==> src/rtl/hs32_pkg.sv <==
// Shared HS32 definitions: fetch packet layout, reset PC and a small
// address helper used by the fetch front-end.
package hs32_pkg;

    // Default program counter after reset.
    localparam logic [31:0] HS32_RESET_PC = 32'h0000_0000;

    // One buffered instruction: the word, its register bank tag and the
    // address it was fetched from.
    typedef struct packed {
        logic [31:0] op;
        logic        bank;
        logic [31:0] pc;
    } hs32_fetchpkt;

    localparam int HS32_FETCHPKT_W = $bits(hs32_fetchpkt);

    // Force an address onto a word boundary (the low two bits are ignored).
    function automatic logic [31:0] hs32_word_align(input logic [31:0] addr);
        return addr & 32'hFFFF_FFFC;
    endfunction

endpackage

==> src/rtl/hs32_fifo.sv <==
// Shared primitive: synchronous FIFO with a flush. Storage is a plain
// register array; the head entry is read straight from that array, so the
// output only ever changes on a clock edge.
module hs32_fifo #(
    parameter int WIDTH = 8,
    parameter int DEPTH = 4
) (
    input  logic                       clk,
    input  logic                       reset,
    input  logic                       flush,
    input  logic                       push,
    input  logic [WIDTH-1:0]           din,
    input  logic                       pop,
    output logic [WIDTH-1:0]           dout,
    output logic                       full,
    output logic                       empty,
    output logic [$clog2(DEPTH):0]     count
);

    localparam int AW = $clog2(DEPTH);
    localparam int CW = AW + 1;

    logic [WIDTH-1:0] mem [DEPTH];
    logic [AW-1:0]    wr_ptr;
    logic [AW-1:0]    rd_ptr;
    logic [CW-1:0]    cnt;
    logic             push_ok;
    logic             pop_ok;

    assign full    = (cnt == CW'(DEPTH));
    assign empty   = (cnt == '0);
    assign count   = cnt;
    assign push_ok = push && !full;
    assign pop_ok  = pop && !empty;
    assign dout    = mem[rd_ptr];

    // Pointer and occupancy bookkeeping; flush discards every entry at once.
    always_ff @(posedge clk) begin
        if (reset || flush) begin
            wr_ptr <= '0;
            rd_ptr <= '0;
            cnt    <= '0;
        end else begin
            if (push_ok) begin
                wr_ptr <= wr_ptr + AW'(1);
            end
            if (pop_ok) begin
                rd_ptr <= rd_ptr + AW'(1);
            end
            cnt <= cnt + CW'(push_ok) - CW'(pop_ok);
        end
    end

    // Storage write; contents need no reset because empty masks them.
    always_ff @(posedge clk) begin
        if (push_ok && !flush) begin
            mem[wr_ptr] <= din;
        end
    end

endmodule

==> src/rtl/hs32_fetch.sv <==
// HS32 instruction fetch front-end. Issues in-order word reads from the PC,
// buffers returned words with their bank tag and address, and presents them
// to the pipeline. A redirect flushes the buffer and drops every response
// still owed by memory.
//
// Handshakes: a transfer happens in a cycle where valid and ready are both
// high. valid never depends combinationally on ready of the same interface;
// the memory response side has no ready and must always be accepted.
module hs32_fetch
    import hs32_pkg::*;
#(
    parameter int          DEPTH    = 4,
    parameter logic [31:0] RESET_PC = HS32_RESET_PC
) (
    input  logic        clk,
    input  logic        reset,
    input  logic        redirect_i,
    input  logic [31:0] redirect_pc_i,
    input  logic        redirect_bank_i,
    output logic        mreq_valid_o,
    input  logic        mreq_ready_i,
    output logic [31:0] mreq_addr_o,
    input  logic        mrsp_valid_i,
    input  logic [31:0] mrsp_data_i,
    output logic        valid_o,
    input  logic        ready_i,
    output logic [31:0] op_o,
    output logic        banksel_o,
    output logic [31:0] pc_o
);

    localparam int CW = $clog2(DEPTH) + 1;

    // Architectural fetch state
    logic [31:0]   pc_q,       pc_d;
    logic [31:0]   rpc_q,      rpc_d;
    logic          bank_q,     bank_d;
    logic [CW-1:0] inflight_q, inflight_d;
    logic [CW-1:0] discard_q,  discard_d;

    // Queue interface
    logic                       fifo_push;
    logic                       fifo_pop;
    logic                       fifo_full;
    logic                       fifo_empty;
    logic [CW-1:0]              fifo_count;
    logic [HS32_FETCHPKT_W-1:0] fifo_din;
    logic [HS32_FETCHPKT_W-1:0] fifo_dout;
    hs32_fetchpkt               push_pkt;
    hs32_fetchpkt               head_pkt;

    // Handshake / credit terms
    logic [CW:0]   credits_used;
    logic          credit_ok;
    logic          req_fire;
    logic          rsp_keep;
    logic [31:0]   redirect_pc_aligned;

    // Every outstanding request owns a queue slot, so a response can always
    // be written without checking for space.
    assign credits_used = {1'b0, inflight_q} + {1'b0, fifo_count};
    assign credit_ok    = (credits_used < (CW + 1)'(DEPTH));

    assign mreq_valid_o = !reset && !redirect_i && credit_ok;
    assign mreq_addr_o  = pc_q;
    assign req_fire     = mreq_valid_o && mreq_ready_i;

    // A response is kept only when no older flush still owes drops and no
    // redirect is happening right now.
    assign rsp_keep = mrsp_valid_i && !redirect_i && (discard_q == '0);

    assign redirect_pc_aligned = hs32_word_align(redirect_pc_i);

    always_comb begin
        push_pkt      = '0;
        push_pkt.op   = mrsp_data_i;
        push_pkt.bank = bank_q;
        push_pkt.pc   = rpc_q;
    end

    assign fifo_din  = push_pkt;
    // Full can never coincide with a kept response; the gate is defensive.
    assign fifo_push = rsp_keep && !fifo_full;
    assign fifo_pop  = valid_o && ready_i && !redirect_i;

    hs32_fifo #(
        .WIDTH (HS32_FETCHPKT_W),
        .DEPTH (DEPTH)
    ) u_fifo (
        .clk   (clk),
        .reset (reset),
        .flush (redirect_i),
        .push  (fifo_push),
        .din   (fifo_din),
        .pop   (fifo_pop),
        .dout  (fifo_dout),
        .full  (fifo_full),
        .empty (fifo_empty),
        .count (fifo_count)
    );

    // Outputs come only from the registered queue head; zero when empty.
    assign head_pkt  = hs32_fetchpkt'(fifo_dout);
    assign valid_o   = !fifo_empty;
    assign op_o      = valid_o ? head_pkt.op   : 32'h0;
    assign banksel_o = valid_o ? head_pkt.bank : 1'b0;
    assign pc_o      = valid_o ? head_pkt.pc   : 32'h0;

    // Next-state for PC, response PC, bank and the two counters.
    always_comb begin
        pc_d       = pc_q;
        rpc_d      = rpc_q;
        bank_d     = bank_q;
        inflight_d = inflight_q;
        discard_d  = discard_q;

        // Outstanding count moves on every request and every response,
        // including ones that end up dropped.
        if (req_fire) begin
            inflight_d = inflight_d + CW'(1);
        end
        if (mrsp_valid_i) begin
            inflight_d = inflight_d - CW'(1);
        end

        if (redirect_i) begin
            // Everything still owed by memory after this cycle is stale; a
            // response arriving now is dropped on the spot.
            pc_d      = redirect_pc_aligned;
            rpc_d     = redirect_pc_aligned;
            bank_d    = redirect_bank_i;
            discard_d = inflight_q - CW'(mrsp_valid_i);
        end else begin
            if (req_fire) begin
                pc_d = pc_q + 32'd4;
            end
            if (mrsp_valid_i && (discard_q != '0)) begin
                discard_d = discard_q - CW'(1);
            end
            if (rsp_keep) begin
                rpc_d = rpc_q + 32'd4;
            end
        end
    end

    // Fetch state registers with synchronous reset.
    always_ff @(posedge clk) begin
        if (reset) begin
            pc_q       <= RESET_PC;
            rpc_q      <= RESET_PC;
            bank_q     <= 1'b0;
            inflight_q <= '0;
            discard_q  <= '0;
        end else begin
            pc_q       <= pc_d;
            rpc_q      <= rpc_d;
            bank_q     <= bank_d;
            inflight_q <= inflight_d;
            discard_q  <= discard_d;
        end
    end

endmodule

==> config.mk <==
export PLATFORM = ihp-sg13g2
export DESIGN_NAME = hs32_fetch
export DESIGN_NICKNAME = d
export VERILOG_FILES = /design/src/rtl/hs32_pkg.sv /design/src/rtl/hs32_fifo.sv /design/src/rtl/hs32_fetch.sv
export SDC_FILE = /design/constraint.sdc
export NUM_CORES = 1
export LEC_CHECK = 0
export BUFFER_PORTS_ARGS = -buffer_cell sg13g2_buf_2
export CORE_UTILIZATION = 45
export DETAILED_ROUTE_END_ITERATION = 8
export PLACE_DENSITY_LB_ADDON = 0.25
export SLEW_MARGIN = 25
export SYNTH_ARGS = -nofsm -noshare
export SYNTH_HDL_FRONTEND = slang
export SYNTH_SLANG_ARGS = --single-unit
==> constraint.sdc <==
create_clock -name clk -period 3.9 [get_ports clk]
set_input_delay 0.585 -clock clk [delete_from_list [all_inputs] [get_ports clk]]
set_output_delay 0.585 -clock clk [all_outputs]
set_load 0.005 [all_outputs]
==> impl.org, run 1 <==
** Outcome
- Status :: complete, no violations

** Global route
- Number of antenna violations at the first check in global routing :: 0
- The first global-routing pass estimated just over 80 mm of wire.
- Global routing consumed, over all layers together, around 8.1% of the routing resources.
- GR Overflow Total :: 0
- The number of global-route vias before repair was around 11,000.
- Maximum number of pins on one net before global-route repair :: 9

** Worst setup path
- Following the worst setup path forward leads to its endpoint at pc_o[11].
- The endpoint identified for the worst register-to-register timing path is u_fifo.mem[3][38].
- The number of cells on the worst reg-to-reg path is 8.
- For flop-to-flop paths, the worst setup slack is roughly 1.9 ns.
- Along the worst path, the maximum fanout reaches 8.
- Startpoint-to-endpoint class of the critical path :: flop to primary output
- The worst setup path is launched from a flop.
- STA classifies the critical path endpoint as a primary output.
- In this run the critical register-to-register path is launched from u_fifo.count[1].
- Arrival time reported for the critical path endpoint :: 1.94 ns
- Critical path required time :: 3.31 ns

** Logic synthesis
- Sequential-to-total area share from yosys stat :: between 50 and 60%
- The portion of synthesized area spent on multiplexers is a little under a quarter.
- Compound-Gate Fraction of Synth Area :: 4.312%
- The synthesized netlist devotes approximately 1.9% of its cell area to XOR and XNOR gates.
- Simple-gate share of the synthesized area :: under 10%
- In this run, distinct cell masters in the synthesized netlist total 36.
- Avg Cell Area, Syn :: roughly 23 um2
- Fraction of synthesized cell area taken by the top area cell type :: 54.50%
- Number of warnings reported in the yosys synthesis log :: 1
- Largest family of logic cells by synthesized area :: multiplexers
- Flop and latch count out of synthesis :: ~330
- Largest cells by area after synthesis :: sg13g2_dfrbpq_1 55%, sg13g2_mux2_1 16%, sg13g2_mux4_1 8.1%, sg13g2_nor2b_1 2.2%, sg13g2_buf_4 1.9%
- The cell area that synthesis handed to floorplanning was 0.02948 mm2.
- Counting every instance in the synthesized netlist gives approximately 1,300.
- The largest total area in the synthesized netlist belongs to sg13g2_dfrbpq_1.

** Floorplanning
- Area of the core :: roughly 0.065 mm2
- In this run the horizontal extent of the chip is 291.0 um.
- Chip height :: just under 300 um
- Effective utilization at floorplan :: between 40 and 50%
- Total number of placement rows :: 67
- 170 I/O pins were placed.
- Inserted tap cell count :: 0
- Die Area :: 0.08466 mm2

** Finish
- Area delta synth->final :: 19.10%
- The sequential cells in the finished layout cover a total of about 0.016 mm2.
- Layout cell share with drive strength beyond 1 :: 12.56%
- Fillers :: 3,359
- Total inserted antenna cells :: 0
- In the final layout, the multi-input gates occupy 0.01182 mm2.
- In the final design database the tool counted around 1,900 nets.

** Clock network
- In this run, post-CTS repair resized a total of 0 instances.
- TritonCTS Sinks :: 328
- TritonCTS built the clock tree.
- Clk slew on worst S/H paths :: 0.03 ns
- Buffers added to address setup during post-CTS repair amount to 0.
- The H-tree was split into 3 levels.
- Cts hold-fix bufs :: 0
- In this run the clock root is driven by a sg13g2_buf_8.
- For the worst-skew pair, the clock arrives at the later sink with an insertion delay of 0.33 ns.
- In this run the deepest clock path goes through 3 buffers.
- Number of CTS-inserted buffers :: 50

** Timing
- Maximum operating frequency :: about 0.40 GHz
- Max-Slew Margin vs Limit :: between 80% and 90%
- The max-slew violation count was 0.
- Slew @ Worst Pin :: roughly 0.43 ns
- Total negative setup slack :: 0 ns
- Setup repair after global routing left no endpoint under its margin.
- Number of max-fanout violations in the final report :: 0
- Minimum period implied by the final worst setup slack :: 2.527 ns
- Worst clock skew :: 0.01180 ns
- Dividing the final minimum period by the clock period gives around two thirds.
- Final setup fails :: 0
- Final hold slack :: 0.3139 ns
- The hold violation count in the final report came to 0.

** Routing
- Antenna violation net count after detailed routing :: 0
- First-pass iteration count of the detailed router :: 4
- The detailed router placed 10,460 vias in this run.
- Post-route Metal2 wirelength :: approximately 27 mm
- Per-cell via count in the routed design :: 5.759
- Routed len/inst :: around 29 um
- Metal4 wire len :: 960 um
- After detailed routing, the Metal3 layer carries approximately 24 mm of wire.
- Drt drc :: 0
- Summed over all layers, the routed wires come to about 53 mm.
- Number of violations reported at the end of detailed-routing iteration 0 :: roughly 560

** Placed design
- Final weighted congestion in routability-driven placement :: approximately 0.53
- Buffers added on ports :: 163
- After legalization and detailed placement, the total HPWL measured 40.83 mm.

** Run
- The tool flagged a number of max-cap violations equal to 0.

** Pwr
- For this design the static power due to leakage is between 2000 and 2500 nW.
- Across the VDD grid, the largest voltage drop is roughly 2.6 mV.
- Pwr Density :: roughly 250 mW/mm2

** Worst hold path
- Along the worst hold path, the cell count comes to 1.
- Class of the worst hold path :: flop to flop
-- state kept, by name (all words and copies together), names as in the netlist, named ones only --
name and cells:
bank_q 1, discard_q 3, inflight_q 3, mreq_addr_o 30
rpc_q 30, u_fifo.count 3, u_fifo.mem 252, u_fifo.rd_ptr 2
u_fifo.wr_ptr 2
-- routing by layer --
| metal | track usage (%) | vias to the layer above | part of all wire (%) |
|---|---|---|---|
| Metal5 | 0 | - | 0.0038 |
| Metal4 | 0.1012 | 2 | 1.8 |
| Metal3 | 13.47 | 139 | 46 |
| Metal2 | 19.27 | 4664 | 52 |
| Metal1 | - | 5653 | - |
-- logic make-up after synthesis --
family          after synthesis
flops                       328
other cells                   2
buf+inv                     155
compound gates              133
xor+xnor                     39
simple gates                308
mux                         320
-- placed cells by master (no fill, tap or decap) --
cell type and n:
sg13g2_a21o_1 3, sg13g2_a21oi_1 58, sg13g2_a21oi_2 1, sg13g2_a221oi_1 3
sg13g2_a22oi_1 18, sg13g2_and2_1 17, sg13g2_and3_1 7, sg13g2_and4_1 14
sg13g2_buf_1 111, sg13g2_buf_16 48, sg13g2_buf_2 164, sg13g2_buf_8 9
sg13g2_dfrbpq_1 328, sg13g2_inv_1 24, sg13g2_mux2_1 257, sg13g2_mux4_1 63
sg13g2_nand2_1 43, sg13g2_nand2b_1 6, sg13g2_nand3_1 32, sg13g2_nand3b_1 6
sg13g2_nand4_1 23, sg13g2_nor2_1 32, sg13g2_nor2_2 2, sg13g2_nor2b_1 73
sg13g2_nor2b_2 1, sg13g2_nor3_1 19, sg13g2_nor3_2 1, sg13g2_nor4_1 19
sg13g2_nor4_2 2, sg13g2_o21ai_1 50, sg13g2_or2_1 5, sg13g2_or3_1 6
sg13g2_tiehi 328, sg13g2_tielo 4, sg13g2_xnor2_1 33, sg13g2_xor2_1 6
-- report_power, final --
| part | total [W] | switching (W) | internal, W |
|---|---|---|---|
| logic | 0.000654 | 0.000236 | 0.000417 |
| registers | 0.00510 | 0.000131 | 0.00496 |
| clock network | 0.00295 | 0.00101 | 0.00195 |
| total | 0.00870 | 0.00137 | 0.00733 |
-- per-stage QoR --
| step | util, % | setup slack [ns] | cells | area, um2 | total power, W |
|---|---|---|---|---|---|
| after floorplan | - | 2.239 | 1615 | 31880 | 0.005615 |
| after global placement | 50.60 | 1.418 | 1759 | 32720 | 0.005769 |
| after detailed placement | 50.60 | 1.376 | 1759 | 32720 | 0.005788 |
| after CTS | 54.29 | 1.250 | 1816 | 35110 | 0.008744 |
| after global routing | 54.29 | 1.154 | 1816 | 35110 | 0.008949 |
| final | 54.29 | 1.373 | 1816 | 35110 | 0.008702 |
-- how the worst min path moves through the flow --
stage                 startpoint                 to  slack (ns)
3_3_place_gp   u_fifo.mem[1][60]  u_fifo.mem[1][60]        0.31
4_1_cts        u_fifo.mem[0][25]  u_fifo.mem[0][25]        0.32
3_5_place_dp   u_fifo.mem[0][39]  u_fifo.mem[0][39]        0.31
5_1_grt        u_fifo.mem[1][41]  u_fifo.mem[1][41]        0.32
2_1_floorplan   u_fifo.mem[1][2]   u_fifo.mem[1][2]        0.30
6_report       u_fifo.mem[0][62]  u_fifo.mem[0][62]        0.31
-- cell type report --
cell class                      count  share of cell area, %
Tie cell                          332                  6.862
Clock buffer                       57                  6.805
Inverter                           24                 0.3721
Sequential cell                   328                  45.76
Timing Repair Buffer              275                  6.532
Multi-Input combinational cell    800                  33.67
-- critical path, cell delays in order (launching register included) --
cell,delay [ns]
sg13g2_dfrbpq_1,0.38
sg13g2_buf_1,0.30
sg13g2_buf_1,0.40
sg13g2_mux4_1,0.27
sg13g2_nor2b_1,0.16
sg13g2_buf_2,0.12
-- synth_stat cells (all sizes together) --
| library cell | count |
|---|---|
| or3 | 6 |
| nor4 | 21 |
| nand3b | 6 |
| nand4 | 23 |
| mux2 | 257 |
| nor3 | 20 |
| xnor2 | 33 |
| nand3 | 32 |
| and4 | 14 |
| a221oi | 3 |
| nand2 | 43 |
| inv | 24 |
| and3 | 7 |
| a21oi | 59 |
| buf | 131 |
| a22oi | 18 |
| and2 | 17 |
| tiehi | 1 |
| o21ai | 50 |
| tielo | 1 |
| mux4 | 63 |
| xor2 | 6 |
| a21o | 3 |
| nand2b | 6 |
| or2 | 5 |
| dfrbpq | 328 |
| nor2 | 34 |
| nor2b | 74 |
Power figures use the tool's default switching activity.
==> inputs of run 2 (changes only) <==
==> constraint.sdc (replaced) <==
create_clock -name clk -period 2.5 [get_ports clk]
set_input_delay 0.375 -clock clk [delete_from_list [all_inputs] [get_ports clk]]
set_output_delay 0.375 -clock clk [all_outputs]
set_load 0.005 [all_outputs]
==> impl.org, run 2 (synthesized netlist as in run 1, its figures left out) <==
** Global route
- The first-pass GRT wire length was 81.65 mm (+0.56%).
- GR Overflow Total :: 0 (unchanged)
- The combined global-route utilization of all metal layers came to 8.113% (+0.039 points).
- The number of global-route vias before repair came to 11,680 (+1.6%).
- Number of antenna violations at the first check in global routing :: 0 (unchanged)
- Maximum number of pins on one net before global-route repair :: 9 (unchanged)

** Routing
- The via count normalized by instance count was 5.897 (+2.4%).
- The number of antenna-violating nets in the routed design is 0 (unchanged).
- The per-cell routed wire length is 28.96 um (-0.40%).
- The total iterations of the first detailed-routing run came to 7 (+3).
- Via count :: 10,780 (+3.1%)
- The residual DRC count was 0 (unchanged).
- The overall routed net length came to 52.94 mm (+0.26%).
- The initial DRC count was 581 (+3.2%).

** Finish
- The sequential cell area in the final layout came to 0.01607 mm2 (unchanged).
- The multi-input combinational cell area was 0.01182 mm2 (unchanged).
- Fillers :: 3,384 (+0.74%)
- u_fifo.mem holds more flip-flops than any other register.
- Number of nets in the layout :: 1,894 (+0.64%)
- The fraction of final layout cells sized beyond drive strength 1 is 13.40% (+0.85 points).
- Compared with the post-synthesis result, the final layout area differs by 19.51%.
- Total inserted antenna cells :: 0 (unchanged)
- Flip-flop count of the largest register, all copies and words added :: 252 (unchanged)
- In the layout the commonest cells are 328 x sg13g2_dfrbpq_1, 328 x sg13g2_tiehi, 257 x sg13g2_mux2_1, 180 x sg13g2_buf_2, 106 x sg13g2_buf_1.

** Floorplanning
- Effective utilization at floorplan :: 45.59% (unchanged)
- The floorplan die height was 291.0 um (unchanged).
- I/O pin count :: 170 (unchanged)
- The tapcell count is 0 (unchanged).
- Die width :: 291.0 um (unchanged)
- Total number of placement rows :: 67 (unchanged)
- Die Area :: 0.08466 mm2 (unchanged)
- Area of the core :: 0.06467 mm2 (unchanged)

** Timing
- Derived from the worst setup path, the maximum achievable clock frequency is between 0.4 and 0.5 GHz.
- The hold violation count in the final report was 0 (unchanged).
- Of the available clock period, the critical path in the final layout requires between 80% and 90%.
- The number of failing setup endpoints in the final timing report was 0 (unchanged).
- Minimum period implied by the final worst setup slack :: around 2.1 ns
- The worst max-slew margin expressed relative to the limit was 75.68% (-7.1 points).
- Setup repair after global routing left no endpoint under its margin.
- Post-route worst setup slack :: 0.3719 ns (-1.001 ns)
- The max-slew violation count is 0 (unchanged).
- Total negative setup slack :: 0 ns (unchanged)
- The max-fanout violation count was 0 (unchanged).
- The final worst clock skew is 0.008859 ns (-0.002940 ns).
- Slew @ Worst Pin :: 0.6098 ns (+0.1769 ns)

** Clock network
- Post-CTS resize count :: 0 (unchanged)
- Worst-Skew Late Latency :: 0.32 ns (about the same)
- TritonCTS Sinks :: 328 (unchanged)
- The clock slew seen by the registers of the worst setup and hold paths is 0.03 ns (about the same).
- Master cell of the clock root buffer :: sg13g2_buf_8
- Worst-case clock buffer depth :: 3 (unchanged)
- The CTS buffer count was 50 (unchanged).
- Cts hold-fix bufs :: 0 (unchanged)
- The number of H-tree levels was 3 (unchanged).
- Setup Fix Bufs, Post-CTS :: 0 (unchanged)
- TritonCTS built the clock tree.

** Worst setup path
- The depth of the most critical reg-to-reg path is 7 (-1).
- Kind of cell adding the most delay to the critical path :: buffers and inverters
- Number of buffers and inverters on the critical path :: 3 (unchanged)
- The register-to-register setup slack was 0.67 ns (-1.21 ns).
- Counting stages on the worst path, the most repeated cell is sg13g2_buf_1.
- CP max stage cell :: sg13g2_buf_1
- Endpoint of the worst register-to-register path :: u_fifo.mem[3][23]
- Peak fanout along the critical path :: 8 (unchanged)
- The biggest cell delay along the critical path came to 0.39 ns (about the same).
- Type of origin of the critical path :: flop
- Critical path required time :: 2.12 ns (-1.19 ns)
- The data arrival time of the worst path is 1.75 ns (-0.19 ns).
- The worst register-to-register path begins at u_fifo.count[1].
- The setup path with the least slack is of type flop to primary output.
- STA classifies the critical path endpoint as a primary output.
- Cells along the critical path :: buf_1 > buf_1 > mux4_1 > nor2b_1 > buf_2

** Worst hold path
- The worst hold path belongs to the class input port to flop.
- Hold Path Depth :: 3 (+2)
- The worst hold path begins at redirect_pc_i[14].
- Hold Path Sink :: mreq_addr_o[14]

** Run
- Max_cap viols :: 0 (unchanged)

** Placed design
- The detailed-placement wirelength estimate is 40.88 mm (+0.12%).
- The count of buffers from port buffering came to 163 (unchanged).
- Setup slack at placement :: 0.3809 ns (-0.9954 ns)
- The weighted congestion reported at the end of routability-driven placement was 0.5319 (-0.21%).

** Outcome
- The run finished with clean final reports.

** Pwr
- Pwr Density :: 385.0 mW/mm2 (+55%)
- Worst IR Drop VDD :: 9.258 mV (+260%)
- The reported leakage power came to 2064 nW (-0.43%).
## run 2: cell type report
class | instances | area share, %
Sequential cell | 328 | 45.60
Multi-Input combinational cell | 800 | 33.55
Timing Repair Buffer | 287 | 6.859
Tie cell | 332 | 6.838
Clock buffer | 57 | 6.782
Inverter | 24 | 0.3708
## run 2: power breakdown
| part | total [W] | switching (W) | internal (W) |
|---|---|---|---|
| combinational | 0.00101 | 0.000361 | 0.000654 |
| sequential | 0.00795 | 0.000204 | 0.00774 |
| clock | 0.00460 | 0.00156 | 0.00304 |
## run 2: stage by stage
step | util (%) | instances | hold slack, ns | area, um2 | power (W)
final | 54.48 | 1828 | 0.2215 | 35240 | 0.01356
after global routing | 54.48 | 1828 | 0.1956 | 35240 | 0.01396
after CTS | 54.48 | 1828 | 0.1893 | 35240 | 0.01363
after detailed placement | 50.79 | 1771 | 0.3094 | 32850 | 0.009018
after global placement | 50.79 | 1771 | 0.3080 | 32850 | 0.008993
after floorplan | - | 1615 | 0.2987 | 31880 | 0.008759
## run 2: how the worst max path moves through the flow
| stage | end | cells past startpoint | slack, ns | from |
|---|---|---|---|---|
| 6_report | op_o[21] | 5 | 0.37 | flop |
| 3_5_place_dp | u_fifo.mem[3][60] | 8 | 0.38 | mrsp_valid_i |
| 2_1_floorplan | u_fifo.mem[1][10] | 10 | 1.05 | mrsp_valid_i |
| 4_1_cts | op_o[21] | 5 | 0.30 | flop |
| 5_1_grt | pc_o[4] | 5 | 0.20 | u_fifo.count[2] |
| 3_3_place_gp | u_fifo.mem[3][32] | 8 | 0.39 | mrsp_valid_i |
## run 2: metal layers
| metal | part of all wire (%) | wire [um] | vias up | GRT usage (%) |
|---|---|---|---|---|
| Metal1 | - | - | 5692 | - |
| Metal2 | 51 | 27100 | 4920 | 19.34 |
| Metal3 | 47 | 24740 | 167 | 13.52 |
| Metal4 | 2.1 | 1087 | 0 | 0.1468 |
| Metal5 | 0 | 0 | - | 0 |
## run 2: tightest hold or removal path, delay by kind of cell
| family | cells | cell delay, ns |
|---|---|---|
| AND/OR/NAND/NOR | 1 | 0.04 |
| AO/OA/AOI/OAI | 1 | 0.04 |
| buffers and inverters | 1 | 0.06 |
==> inputs of run 3 (changes only) <==
--- a/config.mk
+++ b/config.mk
@@ -6,6 +6,7 @@
 export NUM_CORES = 1
 export LEC_CHECK = 0
 export BUFFER_PORTS_ARGS = -buffer_cell sg13g2_buf_2
+export CORE_ASPECT_RATIO = 2
 export CORE_UTILIZATION = 45
 export DETAILED_ROUTE_END_ITERATION = 8
 export PLACE_DENSITY_LB_ADDON = 0.25
==> constraint.sdc (replaced) <==
create_clock -name clk -period 2.08 [get_ports clk]
set_input_delay 0.312 -clock clk [delete_from_list [all_inputs] [get_ports clk]]
set_output_delay 0.312 -clock clk [all_outputs]
set_load 0.005 [all_outputs]
==> impl.org, run 3 (synthesized netlist as in run 1, its figures left out) <==
** Global route
- The pin count of the biggest net entering global routing is 9 (unchanged).
- The combined global-route utilization of all metal layers is 8.433% (+0.32 points).
- Via count of the first global-routing pass :: 11,700 (+0.17%)
- Global-route wire length before repair :: 84.09 mm (+3.0%)
- The remaining global-route overflow came to 0 (unchanged).
- The initial antenna violation count came to 0 (unchanged).

** Finish
- The final standard cell count with taps included and fillers excluded was 1,837 (+0.49%).
- From synthesis to final layout, the design area changed by 20.92%.
- Flip-flop count of the largest register, all copies and words added :: 252 (unchanged)
- Leaving out fill and tap cells, the most frequent cells in the layout are 328 x sg13g2_dfrbpq_1, 328 x sg13g2_tiehi, 257 x sg13g2_mux2_1, 192 x sg13g2_buf_2, 91 x sg13g2_buf_1.
- Total inserted antenna cells :: 0 (unchanged)
- The register with the most flip-flops in the final layout is u_fifo.mem.
- Number of nets in the layout :: 1,903 (+0.48%)
- The fraction of final layout cells sized beyond drive strength 1 was 14.70% (+1.3 points).
- Area of all placed cells without fillers :: 0.03565 mm2 (+1.2%)

** Floorplanning
- Die width :: 216.0 um (-26%)
- Area of the core :: 0.06481 mm2 (+0.21%)
- The tapcell count was 0 (unchanged).
- The initial standard-cell utilization of the core came to 45.49% (-0.097 points).
- The number of core rows came to 95 (+42%).
- The area of the die is 0.08574 mm2 (+1.3%).
- Chip height :: 397.0 um (+36%)
- The number of ports placed on the die boundary came to 170 (unchanged).

** Routing
- The residual DRC count was 0 (unchanged).
- Number of violations reported at the end of detailed-routing iteration 0 :: 555 (-4.5%)
- Routed len/inst :: 29.75 um (+2.7%)
- The total iterations of the first detailed-routing run is 4 (-3).
- Via count :: 10,880 (+0.94%)
- The length of routed wiring on Metal2 was 30.98 mm (+14%).
- The via count normalized by instance count came to 5.923 (+0.44%).
- Metal4 wire len :: 1.520 mm (+40%)
- The number of antenna-violating nets in the routed design was 0 (unchanged).
- Metal3 WL post-DR :: 22.14 mm (-11%)
- The overall routed net length was 54.64 mm (+3.2%).

** Timing
- The worst max-slew margin expressed relative to the limit is 83.72% (+8.0 points).
- The final worst clock skew was 0.005961 ns (-0.002898 ns).
- Pins over their slew limit :: 0 (unchanged)
- The number of failing setup endpoints in the final timing report was 0 (unchanged).
- Post-route worst setup slack :: 0.3219 ns (-0.05001 ns)
- In the finished design, the share of the clock period the worst path needs comes to a little over four fifths.
- Final Hold Viols :: 0 (unchanged)
- The actual transition at the worst max-transition pin came to 0.4081 ns (-0.2018 ns).
- The setup total negative slack was 0 ns (unchanged).
- The clock period could shrink to approximately 1.8 ns.
- The max-fanout violation count came to 0 (unchanged).
- Maximum operating frequency :: 0.5688 GHz
- Setup repair after global routing left no endpoint under its margin.

** Worst setup path
- Startpoint of the lowest-slack register-to-register path :: rpc_q[8]
- Peak fanout along the critical path :: 8 (unchanged)
- Arrival time reported for the critical path endpoint :: 1.45 ns (-0.30 ns)
- The worst setup path is captured at a primary output.
- STA classifies the critical path startpoint as a flop.
- Critical path required time :: 1.77 ns (-0.35 ns)
- Endpoint of the worst register-to-register path :: rpc_q[19]
- Reg2Reg Setup Slack :: 0.36 ns (-0.31 ns)
- By startpoint and endpoint, the worst setup path is classified as flop to primary output.
- Critical path destination :: op_o[24]
- Path depth of the worst reg2reg path :: 7 (unchanged)

** Clock network
- Clock tree from TritonCTS :: built
- Maximum level of the CTS H-tree :: 3 (unchanged)
- Clk slew on worst S/H paths :: 0.02 ns (about the same)
- TritonCTS Sinks :: 328 (unchanged)
- The number of setup buffers added after CTS is 0 (unchanged).
- Worst-Skew Late Latency :: 0.28 ns (-0.04 ns)
- Master cell of the clock root buffer :: sg13g2_buf_16
- Worst-case clock buffer depth :: 3 (unchanged)
- The CTS buffer count was 50 (unchanged).

** Worst hold path
- Hold path start :: redirect_pc_i[30]
- Class of the worst hold path :: input port to flop

** Pwr
- Combinational share of power :: 7.4% (about the same)
- Sequential Power Share :: 57.2% (-1.4 points)
- Leakage dissipation :: 2051 nW (-0.58%)
- Reported net switching power :: 0.002611 W (+23%)
- The worst-case vdd ir drop is 5.652 mV (-39%).
- The internal power was 0.01408 W (+23%).
- Clock share of power :: 35.4% (+1.5 points)
- The cell area power density was 468.3 mW/mm2 (+22%).
- The fraction of power spent switching nets is 15.64% (-0.056 points).
- The total power consumption of the routed design is 0.01670 W (+23%).

** Outcome
- Status :: complete, no violations

** Placed design
- Setup slack at placement :: 0.3008 ns (-0.08010 ns)
- Buffers added on ports :: 163 (unchanged)
- The detailed-placement wirelength estimate was 42.45 mm (+3.9%).
- Final weighted congestion in routability-driven placement :: 0.5372 (+1.0%)
- Cells after DPL :: 1,780 (+0.51%)
- The instance area after placement came to 0.03306 mm2 (+0.64%).

** Run
- Max_cap viols :: 0 (unchanged)
## run 3: through the flow
step                      hold WS [ns]  utilization [%]
after floorplan                 0.2987                -
after global placement          0.3082            50.99
after detailed placement        0.3093            51.01
after CTS                       0.1699            54.99
after global routing            0.1769            55.01
final                           0.2155            55.01
## run 3: worst min path at each step
stage / end / slack, ns / cells past startpoint
6_report: rpc_q[30] / 0.22 / 3
5_1_grt: rpc_q[30] / 0.18 / 3
4_1_cts: rpc_q[30] / 0.17 / 3
3_5_place_dp: u_fifo.mem[1][35] / 0.31 / 1
3_3_place_gp: u_fifo.mem[0][4] / 0.31 / 1
2_1_floorplan: u_fifo.mem[1][2] / 0.30 / 1
## run 3: power groups by stage
stage          logic [W]  clock network [W]  registers (W)
2_1_floorplan    0.00102                  0        0.00951
3_3_place_gp     0.00120                  0        0.00961
3_5_place_dp     0.00122                  0        0.00963
4_1_cts          0.00123            0.00597        0.00956
5_1_grt          0.00134            0.00619        0.00960
6_report         0.00123            0.00591        0.00956
## run 3: critical path, stage by stage, from the launching register on
cell             delay, ns
sg13g2_dfrbpq_1       0.30
sg13g2_buf_2          0.22
sg13g2_buf_1          0.28
sg13g2_mux4_1         0.21
sg13g2_nor2b_1        0.08
sg13g2_buf_2          0.08
## run 3: metal layers
layer	GRT usage, %	share of wire (%)	up-vias
Metal1	-	-	5718
Metal2	22.01	57	4952
Metal3	12.21	41	210
Metal4	0.3313	2.8	0
Metal5	0	0	-
## run 3: layout make-up
| type | instances | area, um2 |
|---|---|---|
| clock buffer | 57 | 2586 |
| timing repair buffer | 296 | 2627 |
| multi-input combinational | 800 | 11830 |
| fill | 3379 | 29160 |
| inverter | 24 | 130.6 |
| tie | 332 | 2410 |
| sequential | 328 | 16070 |
## run 3: repair_timing
item	CTS	global route
gates resized for setup	0	1
endpoints found under the setup margin	0	8
hold buffers	0	0
